--- src/rtl/vga_timing_scaler.sv ---
// VGA raster timing generator (640x480@60 by default) that also maps the visible raster onto a
// centred, integer-scaled video-memory window and drives the memory read coordinates.
module vga_timing_scaler #(
    parameter int CLK_DIV     = 2,
    parameter int H_ACTIVE    = 640,
    parameter int H_FP        = 16,
    parameter int H_SYNC      = 96,
    parameter int H_BP        = 48,
    parameter int V_ACTIVE    = 480,
    parameter int V_FP        = 10,
    parameter int V_SYNC      = 2,
    parameter int V_BP        = 33,
    parameter int MEM_WIDTH_X = 128,
    parameter int MEM_WIDTH_Y = 128,
    parameter int SCALE       = 3,
    parameter int WIN_X0      = 128,
    parameter int WIN_Y0      = 48
) (
    input  logic       iClk,
    input  logic       iReset,
    output logic       oHSync,
    output logic       oVSync,
    output logic [6:0] oVideoMemX,
    output logic [6:0] oVideoMemY,
    output logic       oInWindow,
    output logic       oDisplayActive,
    output logic       oPixelTick,
    output logic       oFrameStart
);

    localparam int H_TOTAL = H_ACTIVE + H_FP + H_SYNC + H_BP;
    localparam int V_TOTAL = V_ACTIVE + V_FP + V_SYNC + V_BP;
    localparam int PS_W    = (CLK_DIV > 1) ? $clog2(CLK_DIV) : 1;
    localparam int SX_W    = (SCALE > 1) ? $clog2(SCALE) : 1;

    localparam logic [PS_W-1:0] PS_LAST  = PS_W'(CLK_DIV - 1);
    localparam logic [SX_W-1:0] SX_LAST  = SX_W'(SCALE - 1);
    localparam logic [9:0]      H_LAST   = 10'(H_TOTAL - 1);
    localparam logic [9:0]      V_LAST   = 10'(V_TOTAL - 1);
    localparam logic [9:0]      H_ACT    = 10'(H_ACTIVE);
    localparam logic [9:0]      V_ACT    = 10'(V_ACTIVE);
    localparam logic [9:0]      HS_START = 10'(H_ACTIVE + H_FP);
    localparam logic [9:0]      HS_END   = 10'(H_ACTIVE + H_FP + H_SYNC);
    localparam logic [9:0]      VS_START = 10'(V_ACTIVE + V_FP);
    localparam logic [9:0]      VS_END   = 10'(V_ACTIVE + V_FP + V_SYNC);
    localparam logic [9:0]      WX0      = 10'(WIN_X0);
    localparam logic [9:0]      WX1      = 10'(WIN_X0 + SCALE * MEM_WIDTH_X);
    localparam logic [9:0]      WY0      = 10'(WIN_Y0);
    localparam logic [9:0]      WY1      = 10'(WIN_Y0 + SCALE * MEM_WIDTH_Y);

    logic [PS_W-1:0] prescaler_q, prescaler_d;
    logic [9:0]      hcount_q, hcount_d;
    logic [9:0]      vcount_q, vcount_d;
    logic [SX_W-1:0] sx_q, sx_d;
    logic [SX_W-1:0] sy_q, sy_d;
    logic [6:0]      mem_x_q, mem_x_d;
    logic [6:0]      mem_y_q, mem_y_d;
    logic            hsync_q, hsync_d;
    logic            vsync_q, vsync_d;
    logic [6:0]      vmem_x_q, vmem_x_d;
    logic [6:0]      vmem_y_q, vmem_y_d;
    logic            in_window_q, in_window_d;
    logic            active_q, active_d;
    logic            pixel_tick_q, pixel_tick_d;
    logic            frame_start_q, frame_start_d;

    logic tick;
    logic h_in_win;
    logic v_in_win;

    always_comb begin
        // NOTE: every signal gets a default first so no path leaves it unassigned (no latches).
        prescaler_d   = prescaler_q;
        hcount_d      = hcount_q;
        vcount_d      = vcount_q;
        sx_d          = sx_q;
        sy_d          = sy_q;
        mem_x_d       = mem_x_q;
        mem_y_d       = mem_y_q;
        hsync_d       = hsync_q;
        vsync_d       = vsync_q;
        vmem_x_d      = vmem_x_q;
        vmem_y_d      = vmem_y_q;
        in_window_d   = in_window_q;
        active_d      = active_q;
        frame_start_d = 1'b0;

        tick         = (prescaler_q == PS_LAST);
        h_in_win     = (hcount_q >= WX0) && (hcount_q < WX1);
        v_in_win     = (vcount_q >= WY0) && (vcount_q < WY1);
        pixel_tick_d = tick;
        prescaler_d  = tick ? '0 : prescaler_q + PS_W'(1);

        if (tick) begin
            // Outputs capture the position being presented, before the counters move on.
            hsync_d       = !((hcount_q >= HS_START) && (hcount_q < HS_END));
            vsync_d       = !((vcount_q >= VS_START) && (vcount_q < VS_END));
            active_d      = (hcount_q < H_ACT) && (vcount_q < V_ACT);
            in_window_d   = h_in_win && v_in_win;
            vmem_x_d      = (h_in_win && v_in_win) ? mem_x_q : 7'd0;
            vmem_y_d      = (h_in_win && v_in_win) ? mem_y_q : 7'd0;
            frame_start_d = (hcount_q == 10'd0) && (vcount_q == 10'd0);

            if (h_in_win) begin
                if (sx_q == SX_LAST) begin
                    sx_d    = '0;
                    mem_x_d = mem_x_q + 7'd1;
                end else begin
                    sx_d = sx_q + SX_W'(1);
                end
            end else begin
                sx_d    = '0;
                mem_x_d = 7'd0;
            end

            if (hcount_q == H_LAST) begin
                hcount_d = 10'd0;
                if (vcount_q == V_LAST) begin
                    vcount_d = 10'd0;
                    sy_d     = '0;
                    mem_y_d  = 7'd0;
                end else begin
                    vcount_d = vcount_q + 10'd1;
                    if (v_in_win) begin
                        if (sy_q == SX_LAST) begin
                            sy_d    = '0;
                            mem_y_d = mem_y_q + 7'd1;
                        end else begin
                            sy_d = sy_q + SX_W'(1);
                        end
                    end
                end
            end else begin
                hcount_d = hcount_q + 10'd1;
            end
        end
    end

    // NOTE: sequential state uses non-blocking assignments so every flop samples pre-edge values.
    always_ff @(posedge iClk or posedge iReset) begin
        if (iReset) begin
            prescaler_q   <= '0;
            hcount_q      <= 10'd0;
            vcount_q      <= 10'd0;
            sx_q          <= '0;
            sy_q          <= '0;
            mem_x_q       <= 7'd0;
            mem_y_q       <= 7'd0;
            hsync_q       <= 1'b1;
            vsync_q       <= 1'b1;
            vmem_x_q      <= 7'd0;
            vmem_y_q      <= 7'd0;
            in_window_q   <= 1'b0;
            active_q      <= 1'b0;
            pixel_tick_q  <= 1'b0;
            frame_start_q <= 1'b0;
        end else begin
            prescaler_q   <= prescaler_d;
            hcount_q      <= hcount_d;
            vcount_q      <= vcount_d;
            sx_q          <= sx_d;
            sy_q          <= sy_d;
            mem_x_q       <= mem_x_d;
            mem_y_q       <= mem_y_d;
            hsync_q       <= hsync_d;
            vsync_q       <= vsync_d;
            vmem_x_q      <= vmem_x_d;
            vmem_y_q      <= vmem_y_d;
            in_window_q   <= in_window_d;
            active_q      <= active_d;
            pixel_tick_q  <= pixel_tick_d;
            frame_start_q <= frame_start_d;
        end
    end

    assign oHSync         = hsync_q;
    assign oVSync         = vsync_q;
    assign oVideoMemX     = vmem_x_q;
    assign oVideoMemY     = vmem_y_q;
    assign oInWindow      = in_window_q;
    assign oDisplayActive = active_q;
    assign oPixelTick     = pixel_tick_q;
    assign oFrameStart    = frame_start_q;

endmodule
--- config.mk ---
export PLATFORM = ihp-sg13g2
export DESIGN_NAME = vga_timing_scaler
export DESIGN_NICKNAME = d
export VERILOG_FILES = /design/src/rtl/vga_timing_scaler.sv
export SDC_FILE = /design/constraint.sdc
export NUM_CORES = 1
export LEC_CHECK = 0
export BUFFER_PORTS_ARGS = -buffer_cell sg13g2_buf_2
export CAP_MARGIN = 5
export CELL_PAD_IN_SITES_DETAIL_PLACEMENT = 1
export CELL_PAD_IN_SITES_GLOBAL_PLACEMENT = 1
export CORE_MARGIN = 24
export CORE_UTILIZATION = 40
export DETAILED_ROUTE_END_ITERATION = 16
export GPL_TIMING_DRIVEN = 0
export PLACE_DENSITY = 0.79
export SLEW_MARGIN = 20
export SYNTH_ARGS = -nofsm -noshare
export SYNTH_HDL_FRONTEND = slang
export SYNTH_SLANG_ARGS = --single-unit
--- constraint.sdc ---
create_clock -name iClk -period 2.8 [get_ports iClk]
set_input_delay 0.14 -clock iClk [delete_from_list [all_inputs] [get_ports iClk]]
set_output_delay 0.14 -clock iClk [all_outputs]
set_load 0.02 [all_outputs]
[After elaboration in Yosys (flattened, before gate mapping)]
Index checks and enable logic that the tools add are counted.
Storage, ports and cells
  input port bits: 2
  output and inout bits: 20
  bits in registers: 59
  logic and storage cells: 70
Operators by class
  mux-type cells: 16
  reductions and logical operators: 17
  $lt $le $gt $ge: 10
  eq/ne operators: 5
  add/subtract/negate cells: 7
Operator list (count)
  $mux 7: 7
  $lt 10x10->1 const B: 3
  $lt 10x9->1 const B: 3
  $add 10x1->10 const B: 2
  $eq 10x10->1 const B: 2
  $logic_not 10->1: 2
  $mux 10: 2
  $add 7x1->7 const B: 2
  $ge 10x10->1 const B: 1
  $ge 10x6->1 const B: 1
  $ge 10x8->1 const B: 1
  $ge 10x9->1 const B: 1
  $mux 2: 5
  $logic_and 1x1->1: 7
  $add 2x1->2 const B: 2
  $eq 2x2->1 const B: 2
  $reduce_and 2->1: 2
  $reduce_and 4->1: 1
  $reduce_bool 2->1: 2
  $reduce_and 3->1: 1
  $logic_not 1->1: 2
  $mux 1: 2
  $ne 2x1->1 const B: 1
  $add 1x1->1 const B: 1

[Longest topological paths before layout]
Gate-level depths: netlist (run 1).
  word-level depth: 4
  gate-level depth with buffers: 8
  gate-level depth less buffers: 5

[Least setup slack after synthesis (run 1)]
Ideal clock, no wire load.
  path type: register -> register
  start: reg prescaler_q (netlist: pixel_tick_d)
  end: reg vcount_q[4]
  slack: 1.615 ns
  stages on the path, launching flop included: 9
  buffers on the path: 3
  period minus slack after synthesis: 1.185 ns
  data arrival time: 1.062 ns
  setup time: 0.123 ns
  required time: 2.677 ns
  cells stage by stage: dfrbpq_1 buf_8 and4_2 and3_1 buf_8 and2_1 buf_8 nand4_1 xnor2_1
Between the ends
  word-level cells in the longest chain between the ends: 1
RTL lines
  start: declaration: line 51  | logic [PS_W-1:0] prescaler_q, prescaler_d;
  start signal: assignment: line 158  | prescaler_q <= prescaler_d;
  $reduce_and 2->1 (no line)
  end signal: assignment: line 160  | vcount_q <= vcount_d;
  end: declaration: line 53  | logic [9:0] vcount_q, vcount_d;
Every way passes these cells.
A chain may end at the register's enable or synchronous reset.

[Worst setup path after layout (run 1)]
  start: reg prescaler_q (netlist: pixel_tick_d)
  end: reg sy_q[0]
Between the ends
  word-level cells in the longest chain between the ends: 1
RTL lines
  $reduce_and 3->1 (no line)
  end signal: assignment: line 162  | sy_q <= sy_d;
  end: declaration: line 55  | logic [SX_W-1:0] sy_q, sy_d;
Every way passes these cells.

==> out/metrics.yaml, run 1 <==
worst_setup_path:
  rrSetupSlack_ns: 1.11
  cp_max_fo: 8
  critical_path_class: "register to register"
  startpoint_type: "register"
  crit_required_ns: 3.01
  endpoint_kind: "register"
  arrival_ns: 1.89
sta:
  setup_violations: 0
  slew-limit-headroom_pct: 82.0
  slew_violations: 0
  tightest_slew_ns: 0.452
  fin_crit_sh_pct: 60.2
  drv_fanout: 1
  max_freq_mhz: 593
  setup_tns_ns: 0
  final_hold_viol_count: 0
  rsz0062_at_grt: "no"
  fin_crit_ns: 1.69
  skew_ns: 0.00310
detailed_routing:
  wl_metal4_um: 130
  wl_metal2_um: 5370
  final_antenna_net_count: 0
  drt-total-wl_um: 9190
  drc: 0
  maxUsedRoutingLayer: "Metal4"
  dr.pass1.iters: 4
  wl_per_cell_um: 28.3
  vias: 2109
  metal3WireLength_um: 3690
  via_per_inst: 6.49
  drtIter0Drc: 128
layout:
  diodes: 0
  final-instance-count-excl-fill: 325
  drive_gt1_share_pct: 16.0
  syn_to_final_growth_pct: 14.1
  fin_nets: 324
logic_synthesis:
  ys_seq_elements: 59
  synth_top_area_share_pct: 56.6
  ys.flop_type: "dfrbpq_1"
  synth_warnings: 1
  syn_inst: 267
  synth_cell_types: 30
  yosys.area.top_type: "dfrbpq_1"
  synthTopCellsByArea: "dfrbpq_1, a21o_1, xnor2_1, nor2b_1, nand2_1"
  seq_area_frac_synth_pct: 56.6
  syn_avg_cell_area_um2: 19.1
  syn-num-nets: 269
  netlist_area_um2: 5100
placed_design:
  io_buffers: 21
  place.gp.congestion: 0.489
  hpwlAfterDp_um: 6880
  dp.cells: 303
grt:
  grt.total_usage_pct: 5.18
  grt_overflow: 0
  grt_max_degree: 17
  grt_pass1_vias: 2235
  antenna_found_initial: 0
  grt_first_pass_wirelength_um: 15100
cts:
  clock_sinks: 59
  cts_root_buf: "buf_4"
  postCtsResizedCells: 0
  numCtsBuffers: 17
  postCtsSetupRepairBufs: 0
  clock_latency_ns: 0.32
  cts_tree: "done"
  clockBufferDepth: 2
  cts_max_level: 4
  hold_buffers: 0
  path_clk_slew_ns: 0.03
die:
  dieArea_um2: 25900
  core_um2: 12400
  io_pins: 22
  die_h_um: 161
  taps: 0
  fp-row-count: 29
  start_util_pct: 41.3
  die_w_um: 161
status:
  violations: "fanout limit"
  status: "finished, violations left"
run:
  cap_violations: 0
worst_hold_path:
  hold_path.class: "register to register"
power_and_ir_drop:
  leakage_nw: 412
  ir_worst_vdd_mv: 5.22
  power_per_cell_area_nw_per_um2: 311
[per-layer routing]
| layer | vias up | GRT usage (%) |
|---|---|---|
| Metal5 | - | 0 |
| Metal4 | 0 | 0 |
| Metal3 | 27 | 7.32 |
| Metal2 | 978 | 14.2 |
| Metal1 | 1104 | - |
[cell usage after synthesis (4+ instances only)]
library cell / instances
and4_1: 4
o21ai_1: 14
a21oi_1: 6
nor2b_1: 17
nor2_1: 12
xnor2_1: 12
dfrbpq_1: 59
xor2_1: 8
nor4_1: 7
nand4_1: 10
nand2_1: 18
nor4_2: 4
and3_1: 5
a21o_1: 29
inv_1: 12
nor3_1: 8
nand3_1: 13
nand2b_1: 4
and2_1: 6
[cells by family (layout without fill, tap and decap cells)]
kind of cell    Yosys count  count (layout)  share of synthesized area, %
mux                       2               2                         0.747
flops                    59              59                          56.6
compound gates           49              49                          10.8
buf+inv                  21              79                          3.84
simple gates            116             116                          22.3
xor+xnor                 20              20                          5.69
[final timing paths]
check                              from       endpoint  depth (start not counted)
max reg2reg                pixel_tick_d        sy_q[0]                         10
min reg2reg                pixel_tick_d     oPixelTick                          0
min in group asynchronous        iReset  oVideoMemX[2]                          3
min                        pixel_tick_d     oPixelTick                          0
max in group asynchronous        iReset    hcount_q[0]                          4
max                        pixel_tick_d        sy_q[0]                         10
[per-stage QoR]
step | hold slack, ns | instance area, µm² | total power, W | util (%) | setup WS (ns)
after CTS | 0.226 | 5820 | 0.00183 | 47.1 | 1.10
after global placement | 0.214 | 5290 | 0.00116 | 42.8 | 0.948
after global routing | 0.228 | 5820 | 0.00187 | 47.1 | 0.989
after detailed placement | 0.217 | 5400 | 0.00116 | 43.7 | 1.14
after floorplan | 0.212 | 5100 | 0.00115 | - | 1.42
final | 0.226 | 5820 | 0.00181 | 47.1 | 1.11
[area by class of cell]
type                       count  area, µm²
buffer                         9        131
clock buffer                  17        392
clock inverter                 5       27.2
fill                         815       6540
inverter                      12       65.3
multi-input combinational    187       2020
sequential                    59       2890
timing repair buffer          36        299
[critical path: stages (launching register included)]
cell and delay (ns):
dfrbpq_1 0.19, buf_8 0.08, buf_1 0.17, and4_2 0.26, and3_1 0.16, buf_8 0.09, nand3_1 0.08, buf_4 0.11
buf_1 0.16, nor4_1 0.15, a21o_1 0.11
[report_power, final]
part           total [W]  internal, W  switching (W)
registers        0.00113      0.00113              0
logic          0.0000144   0.00000230      0.0000120
clock network   0.000665     0.000434       0.000231
[state kept, by name, summed over array words and instances (netlist names)]
register	cells
oFrameStart	1
oPixelTick	1
sy_q	2
oVideoMemY	7
hcount_q	10
oDisplayActive	1
oHSync	1
vcount_q	10
mem_y_q	7
pixel_tick_d	1
sx_q	2
oVideoMemX	7
oInWindow	1
mem_x_q	7
oVSync	1
[cells in the final DEF (no fill, tap or decap), drive strengths merged, types with 8 or more instances in the layout]
cell    count
nor3        8
nand3      13
dfrbpq     59
buf        62
o21ai      14
xor2        8
a21o       29
nor2b      17
nor4       11
nor2       13
inv        17
nand2      18
nand4      10
xnor2      12
(Power assumes the default switching activity.)
==> inputs of run 2 (changes only) <==
--- a/config.mk
+++ b/config.mk
@@ -5,6 +5,7 @@
 export SDC_FILE = /design/constraint.sdc
 export NUM_CORES = 1
 export LEC_CHECK = 0
+export ABC_AREA = 1
 export BUFFER_PORTS_ARGS = -buffer_cell sg13g2_buf_2
 export CAP_MARGIN = 5
 export CELL_PAD_IN_SITES_DETAIL_PLACEMENT = 1
@@ -13,7 +14,7 @@
 export CORE_UTILIZATION = 40
 export DETAILED_ROUTE_END_ITERATION = 16
 export GPL_TIMING_DRIVEN = 0
-export PLACE_DENSITY = 0.79
+export PLACE_DENSITY = 0.84
 export SLEW_MARGIN = 20
 export SYNTH_ARGS = -nofsm -noshare
 export SYNTH_HDL_FRONTEND = slang
==> constraint.sdc (replaced) <==
create_clock -name iClk -period 1.5 [get_ports iClk]
set_input_delay 0.075 -clock iClk [delete_from_list [all_inputs] [get_ports iClk]]
set_output_delay 0.075 -clock iClk [all_outputs]
set_load 0.02 [all_outputs]
==> out/metrics.yaml, run 2 <==
detailed_routing:
  metal3WireLength_um: 4010
  wl_metal2_um: 5550
  vias: 2379
  wl_per_cell_um: 24.4
  drc: 0
  final_antenna_net_count: 0
  drtIter0Drc: 132
  dr.pass1.iters: 4
  via_per_inst: 5.98
  wl_metal4_um: 150
  drt-total-wl_um: 9710
cts:
  clock_latency_ns: 0.34
  cts_max_level: 4
  cts_tree: "done"
  clock_sinks: 59
  hold_buffers: 0
  cts_root_buf: "buf_4"
  numCtsBuffers: 17
  path_clk_slew_ns: 0.03
  clockBufferDepth: 2
layout:
  drive_gt1_share_pct: 14.1
  final_cell_mix: "nand2_1, dfrbpq_1, inv_1, o21ai_1, nor2_1"
  diodes: 0
  final_cell_area_um2: 5940
  reg.largest.list: "hcount_q: 10 flops, vcount_q: 10 flops"
  layout_commonest_cell: "nand2_1"
  syn_to_final_growth_pct: 14.0
  fin_nets: 397
placed_design:
  dp_worst_setup_slack_ns: 0.0879
  io_buffers: 21
  placed_area_um2: 5490
  place.gp.congestion: 0.481
  hpwlAfterDp_um: 7350
sta:
  fin_crit_ns: 1.30
  timing.final.ws_setup_ns: 0.196
  fin_crit_sh_pct: 86.9
  slew-limit-headroom_pct: 87.9
  skew_ns: 0.0107
  timing.hold.ws_ns: 0.123
  max_freq_mhz: 767
  tightest_slew_ns: 0.303
  final_hold_viol_count: 0
  rsz0062_at_grt: "no"
  setup_violations: 0
  drv_fanout: 1
  slew_violations: 0
die:
  start_util_pct: 41.7
  die_h_um: 162
  io_pins: 22
  fp-row-count: 29
  die_w_um: 162
  taps: 0
  dieArea_um2: 26300
  core_um2: 12500
logic_synthesis:
  synth_mux_area_share_pct: 0
  synth_compound_area_share_pct: 7.74
  ys_top_cells_by_count: "nand2_1, dfrbpq_1, inv_1, o21ai_1, nor2_1"
  synth_cell_types: 25
  syn-num-nets: 342
  yosys.area_share.simple_pct: 28.5
  netlist_area_um2: 5210
  syn_avg_cell_area_um2: 15.3
  ys_seq_elements: 59
  yosys.area.top_type: "dfrbpq_1"
  synth_top_area_share_pct: 55.5
  syn_inst: 340
  synthXorXnorAreaFrac_pct: 2.79
  synth_warnings: 1
  seq_area_frac_synth_pct: 55.5
  synthMostInstantiatedCell: "nand2_1"
  ys.flop_type: "dfrbpq_1"
  synth_comb_area_leader: "simple AND/OR/NAND/NOR gates"
  synthTopCellsByArea: "dfrbpq_1, nand2_1, o21ai_1, nand3_1, inv_1"
worst_setup_path:
  cp_max_fo: 8
  endpoint_kind: "register"
  rrSetupSlack_ns: 0.20
  critical_path_class: "register to register"
  arrival_ns: 1.52
  crit_required_ns: 1.72
  startpoint_type: "register"
power_and_ir_drop:
  ir_worst_vdd_mv: 26.3
  power_per_cell_area_nw_per_um2: 574
  leakage_nw: 392
  p_total_w: 0.00341
status:
  violations: "fanout limit"
  status: "finished, violations left"
grt:
  grt_overflow: 0
  grt.total_usage_pct: 5.43
  grt_max_degree: 17
  grt_pass1_vias: 2502
  antenna_found_initial: 0
  grt_first_pass_wirelength_um: 16000
run:
  cap_violations: 0
worst_hold_path:
  hold_path.class: "primary input to async pin"
[run 2: final timing paths]
path,startpoint,endpoint,cells past startpoint
max in group asynchronous,iReset,oVSync,5
worst max register to register,vcount_q[1],mem_y_q[5],9
worst min-delay path,iReset,vcount_q[4],3
min in group iClk,pixel_tick_d,oPixelTick,0
worst max-delay path,vcount_q[1],mem_y_q[5],9
worst min register to register,pixel_tick_d,oPixelTick,0
[run 2: worst max-delay path: stages (launching register included)]
cell	delay, ns
dfrbpq_1	0.20
nor2_1	0.14
nand2_1	0.08
nor2_1	0.08
nand2_2	0.14
nand2_1	0.10
nand2_1	0.13
nor2b_2	0.18
nand2_1	0.09
nand2_1	0.04
[run 2: metal layers]
| layer | up-vias | track usage, % | share of wire (%) |
|---|---|---|---|
| Metal1 | 1262 | - | - |
| Metal2 | 1085 | 14.6 | 57 |
| Metal3 | 32 | 7.88 | 41 |
| Metal4 | 0 | 0 | 1.5 |
| Metal5 | - | 0 | 0 |
[run 2: final cells by class]
cell class | count | area [µm²]
Buffer | 4 | 29.0
Clock inverter | 5 | 27.2
Inverter | 44 | 256
Multi-Input combinational cell | 233 | 2040
Clock buffer | 17 | 392
Sequential cell | 59 | 2890
Fill cell | 891 | 6530
Timing Repair Buffer | 36 | 303
[run 2: where the power goes]
part	switching, W	internal, W
sequential	0	0.00211
combinational	0.0000231	0.00000430
clock	0.000456	0.000813
[run 2: cells by family after synthesis]
kind of cell	Yosys count
flops	59
simple gates	179
xor+xnor	10
buf+inv	48
compound gates	44
[run 2: stage by stage]
stage | setup TNS (ns) | instances | utilization [%]
2_1_floorplan | 0 | 340 | -
3_3_place_gp | -16.44 | 361 | 43.3
3_5_place_dp | 0 | 374 | 44.0
4_1_cts | 0 | 396 | 47.4
5_1_grt | 0 | 398 | 47.6
6_report | 0 | 398 | 47.6
[run 2: repair_timing]
action | 4_1_cts | 5_1_grt
gates resized for setup | 0 | 4
setup buffers | 0 | 2
endpoints found under the setup margin | 0 | 17
==> inputs of run 3 (changes only) <==
--- a/config.mk
+++ b/config.mk
@@ -14,7 +14,7 @@
 export CORE_UTILIZATION = 40
 export DETAILED_ROUTE_END_ITERATION = 16
 export GPL_TIMING_DRIVEN = 0
-export PLACE_DENSITY = 0.84
+export PLACE_DENSITY = 0.82
 export SLEW_MARGIN = 20
 export SYNTH_ARGS = -nofsm -noshare
 export SYNTH_HDL_FRONTEND = slang
==> out/metrics.yaml, run 3 (synthesis gave the netlist of run 2 again) <==
sta:
  slew_violations: 0
  timing.hold.ws_ns: 0.227
  drv_fanout: 1
  max_freq_mhz: 740
  setup_violations: 0
  rsz0062_at_grt: "no"
  timing.final.ws_setup_ns: 0.149
  fin_crit_sh_pct: 90.1
  slew-limit-headroom_pct: 89.6
  tightest_slew_ns: 0.260
  final_hold_viol_count: 0
  skew_ns: 0.00748
  fin_crit_ns: 1.35
layout:
  diodes: 0
  fin_nets: 400
  fillerInstances: 889
  multiInputGateArea_um2: 2040
  final_cell_mix: "nand2_1, dfrbpq_1, inv_1, o21ai_1, nor2_1"
  syn_to_final_growth_pct: 14.5
  reg.largest.list: "hcount_q: 10 flops, vcount_q: 10 flops"
  drive_gt1_share_pct: 13.7
  final_cell_area_um2: 5960
  final-instance-count-excl-fill: 401
  layout_commonest_cell: "nand2_1"
  regArea_um2: 2890
grt:
  grt_first_pass_wirelength_um: 15900
  grt.total_usage_pct: 5.31
  antenna_found_initial: 0
  grt_pass1_vias: 2555
  grt_max_degree: 17
  grt_overflow: 0
die:
  die_h_um: 162
  core_um2: 12500
  taps: 0
  die_w_um: 162
  fp-row-count: 29
  io_pins: 22
  start_util_pct: 41.7
  dieArea_um2: 26300
worst_setup_path:
  arrival_ns: 1.57
  endpoint_kind: "register"
  cp_max_fo: 8
  critical_path_class: "register to register"
  crit_required_ns: 1.72
  startpoint_type: "register"
cts:
  cts_max_level: 4
  clock_latency_ns: 0.33
  cts_tree: "done"
  path_clk_slew_ns: 0.03
  cts_root_buf: "buf_4"
  numCtsBuffers: 17
  clock_sinks: 59
  clockBufferDepth: 2
power_and_ir_drop:
  switchingPower_w: 0.000482
  p_total_w: 0.00341
  leakage_nw: 392
  combPwrFrac_pct: 0.8
  swShare_pct: 14.1
  seq_power_share_pct: 61.9
  power_per_cell_area_nw_per_um2: 572
  p_int_w: 0.00293
  ir_worst_vdd_mv: 6.33
  p_clk_share_pct: 37.3
placed_design:
  dp_worst_setup_slack_ns: 0.115
  hpwlAfterDp_um: 7160
  place.gp.congestion: 0.495
  placed_area_um2: 5500
  dp.cells: 375
  io_buffers: 21
status:
  status: "finished, violations left"
  violations: "fanout limit"
detailed_routing:
  drt-total-wl_um: 9570
  dr.pass1.iters: 4
  drc: 0
  final_antenna_net_count: 0
  via_per_inst: 5.88
  vias: 2359
  drtIter0Drc: 119
  wl_per_cell_um: 23.9
worst_hold_path:
  hold_path.class: "register to register"
run:
  cap_violations: 0
==> run 3: cell types whose count changed in the layout (fill, tap and decap cells not counted) <==
cell   before  now
buf_1      17   21
buf_2      23   21
buf_4       1    2
==> run 3: path summary, 6_finish.rpt <==
path / depth (start not counted) / start / slack (ns) / endpoint
worst max-delay path: 9 / vcount_q[1] / 0.15 / mem_y_q[3]
worst min-delay path: 0 / pixel_tick_d / 0.23 / oPixelTick
worst max register to register: 9 / vcount_q[1] / 0.15 / mem_y_q[3]
worst min register to register: 0 / pixel_tick_d / 0.23 / oPixelTick
max in group asynchronous: 5 / iReset / 0.87 / oVideoMemX[3]
min in group asynchronous: 4 / iReset / 0.24 / vcount_q[4]
==> run 3: critical path, cell delays in order (launching register included) <==
cell and delay, ns:
dfrbpq_1 0.21, nor2_1 0.18, nand2_1 0.10, nor2_1 0.09, nand2_2 0.13, nand2_1 0.10, nand2_1 0.12, nor2b_2 0.18
nand2_1 0.09, nand2_1 0.04
==> run 3: final cells by class <==
cell class | count | area share [%]
timing repair buffer | 39 | 5.51
clock buffer | 17 | 6.57
multi-input combinational | 233 | 34.2
buffer | 4 | 0.487
clock inverter | 5 | 0.456
inverter | 44 | 4.29
sequential | 59 | 48.5
==> run 3: metrics by stage <==
step / util [%] / TNS [ns]
CTS: 47.4 / 0
floorplan: - / 0
global placement: 43.3 / -15.48
finish: 47.8 / 0
detailed placement: 44.1 / 0
global route: 47.8 / 0
==> run 3: power by group through the flow <==
stage	combinational, W	sequential [W]	clock (W)
floorplan	0.0000146	0.00214	0
global route	0.0000311	0.00211	0.00137
global placement	0.0000208	0.00214	0
CTS	0.0000286	0.00211	0.00129
detailed placement	0.0000284	0.00213	0
finish	0.0000277	0.00211	0.00127
==> run 3: per-layer routing <==
| metal | vias up | wire, µm | GRT usage (%) |
|---|---|---|---|
| Metal5 | - | 0 | 0 |
| Metal4 | 0 | 148 | 0.0690 |
| Metal2 | 1067 | 5340 | 13.4 |
| Metal3 | 25 | 4080 | 8.35 |
| Metal1 | 1267 | - | - |
==> run 3: repair_timing <==
item | CTS | global route
resized for setup | 0 | 2
hold buffers | 0 | 0
setup buffers | 0 | 4
endpoints found under the hold margin | 0 | 0
endpoints found under the setup margin | 0 | 13
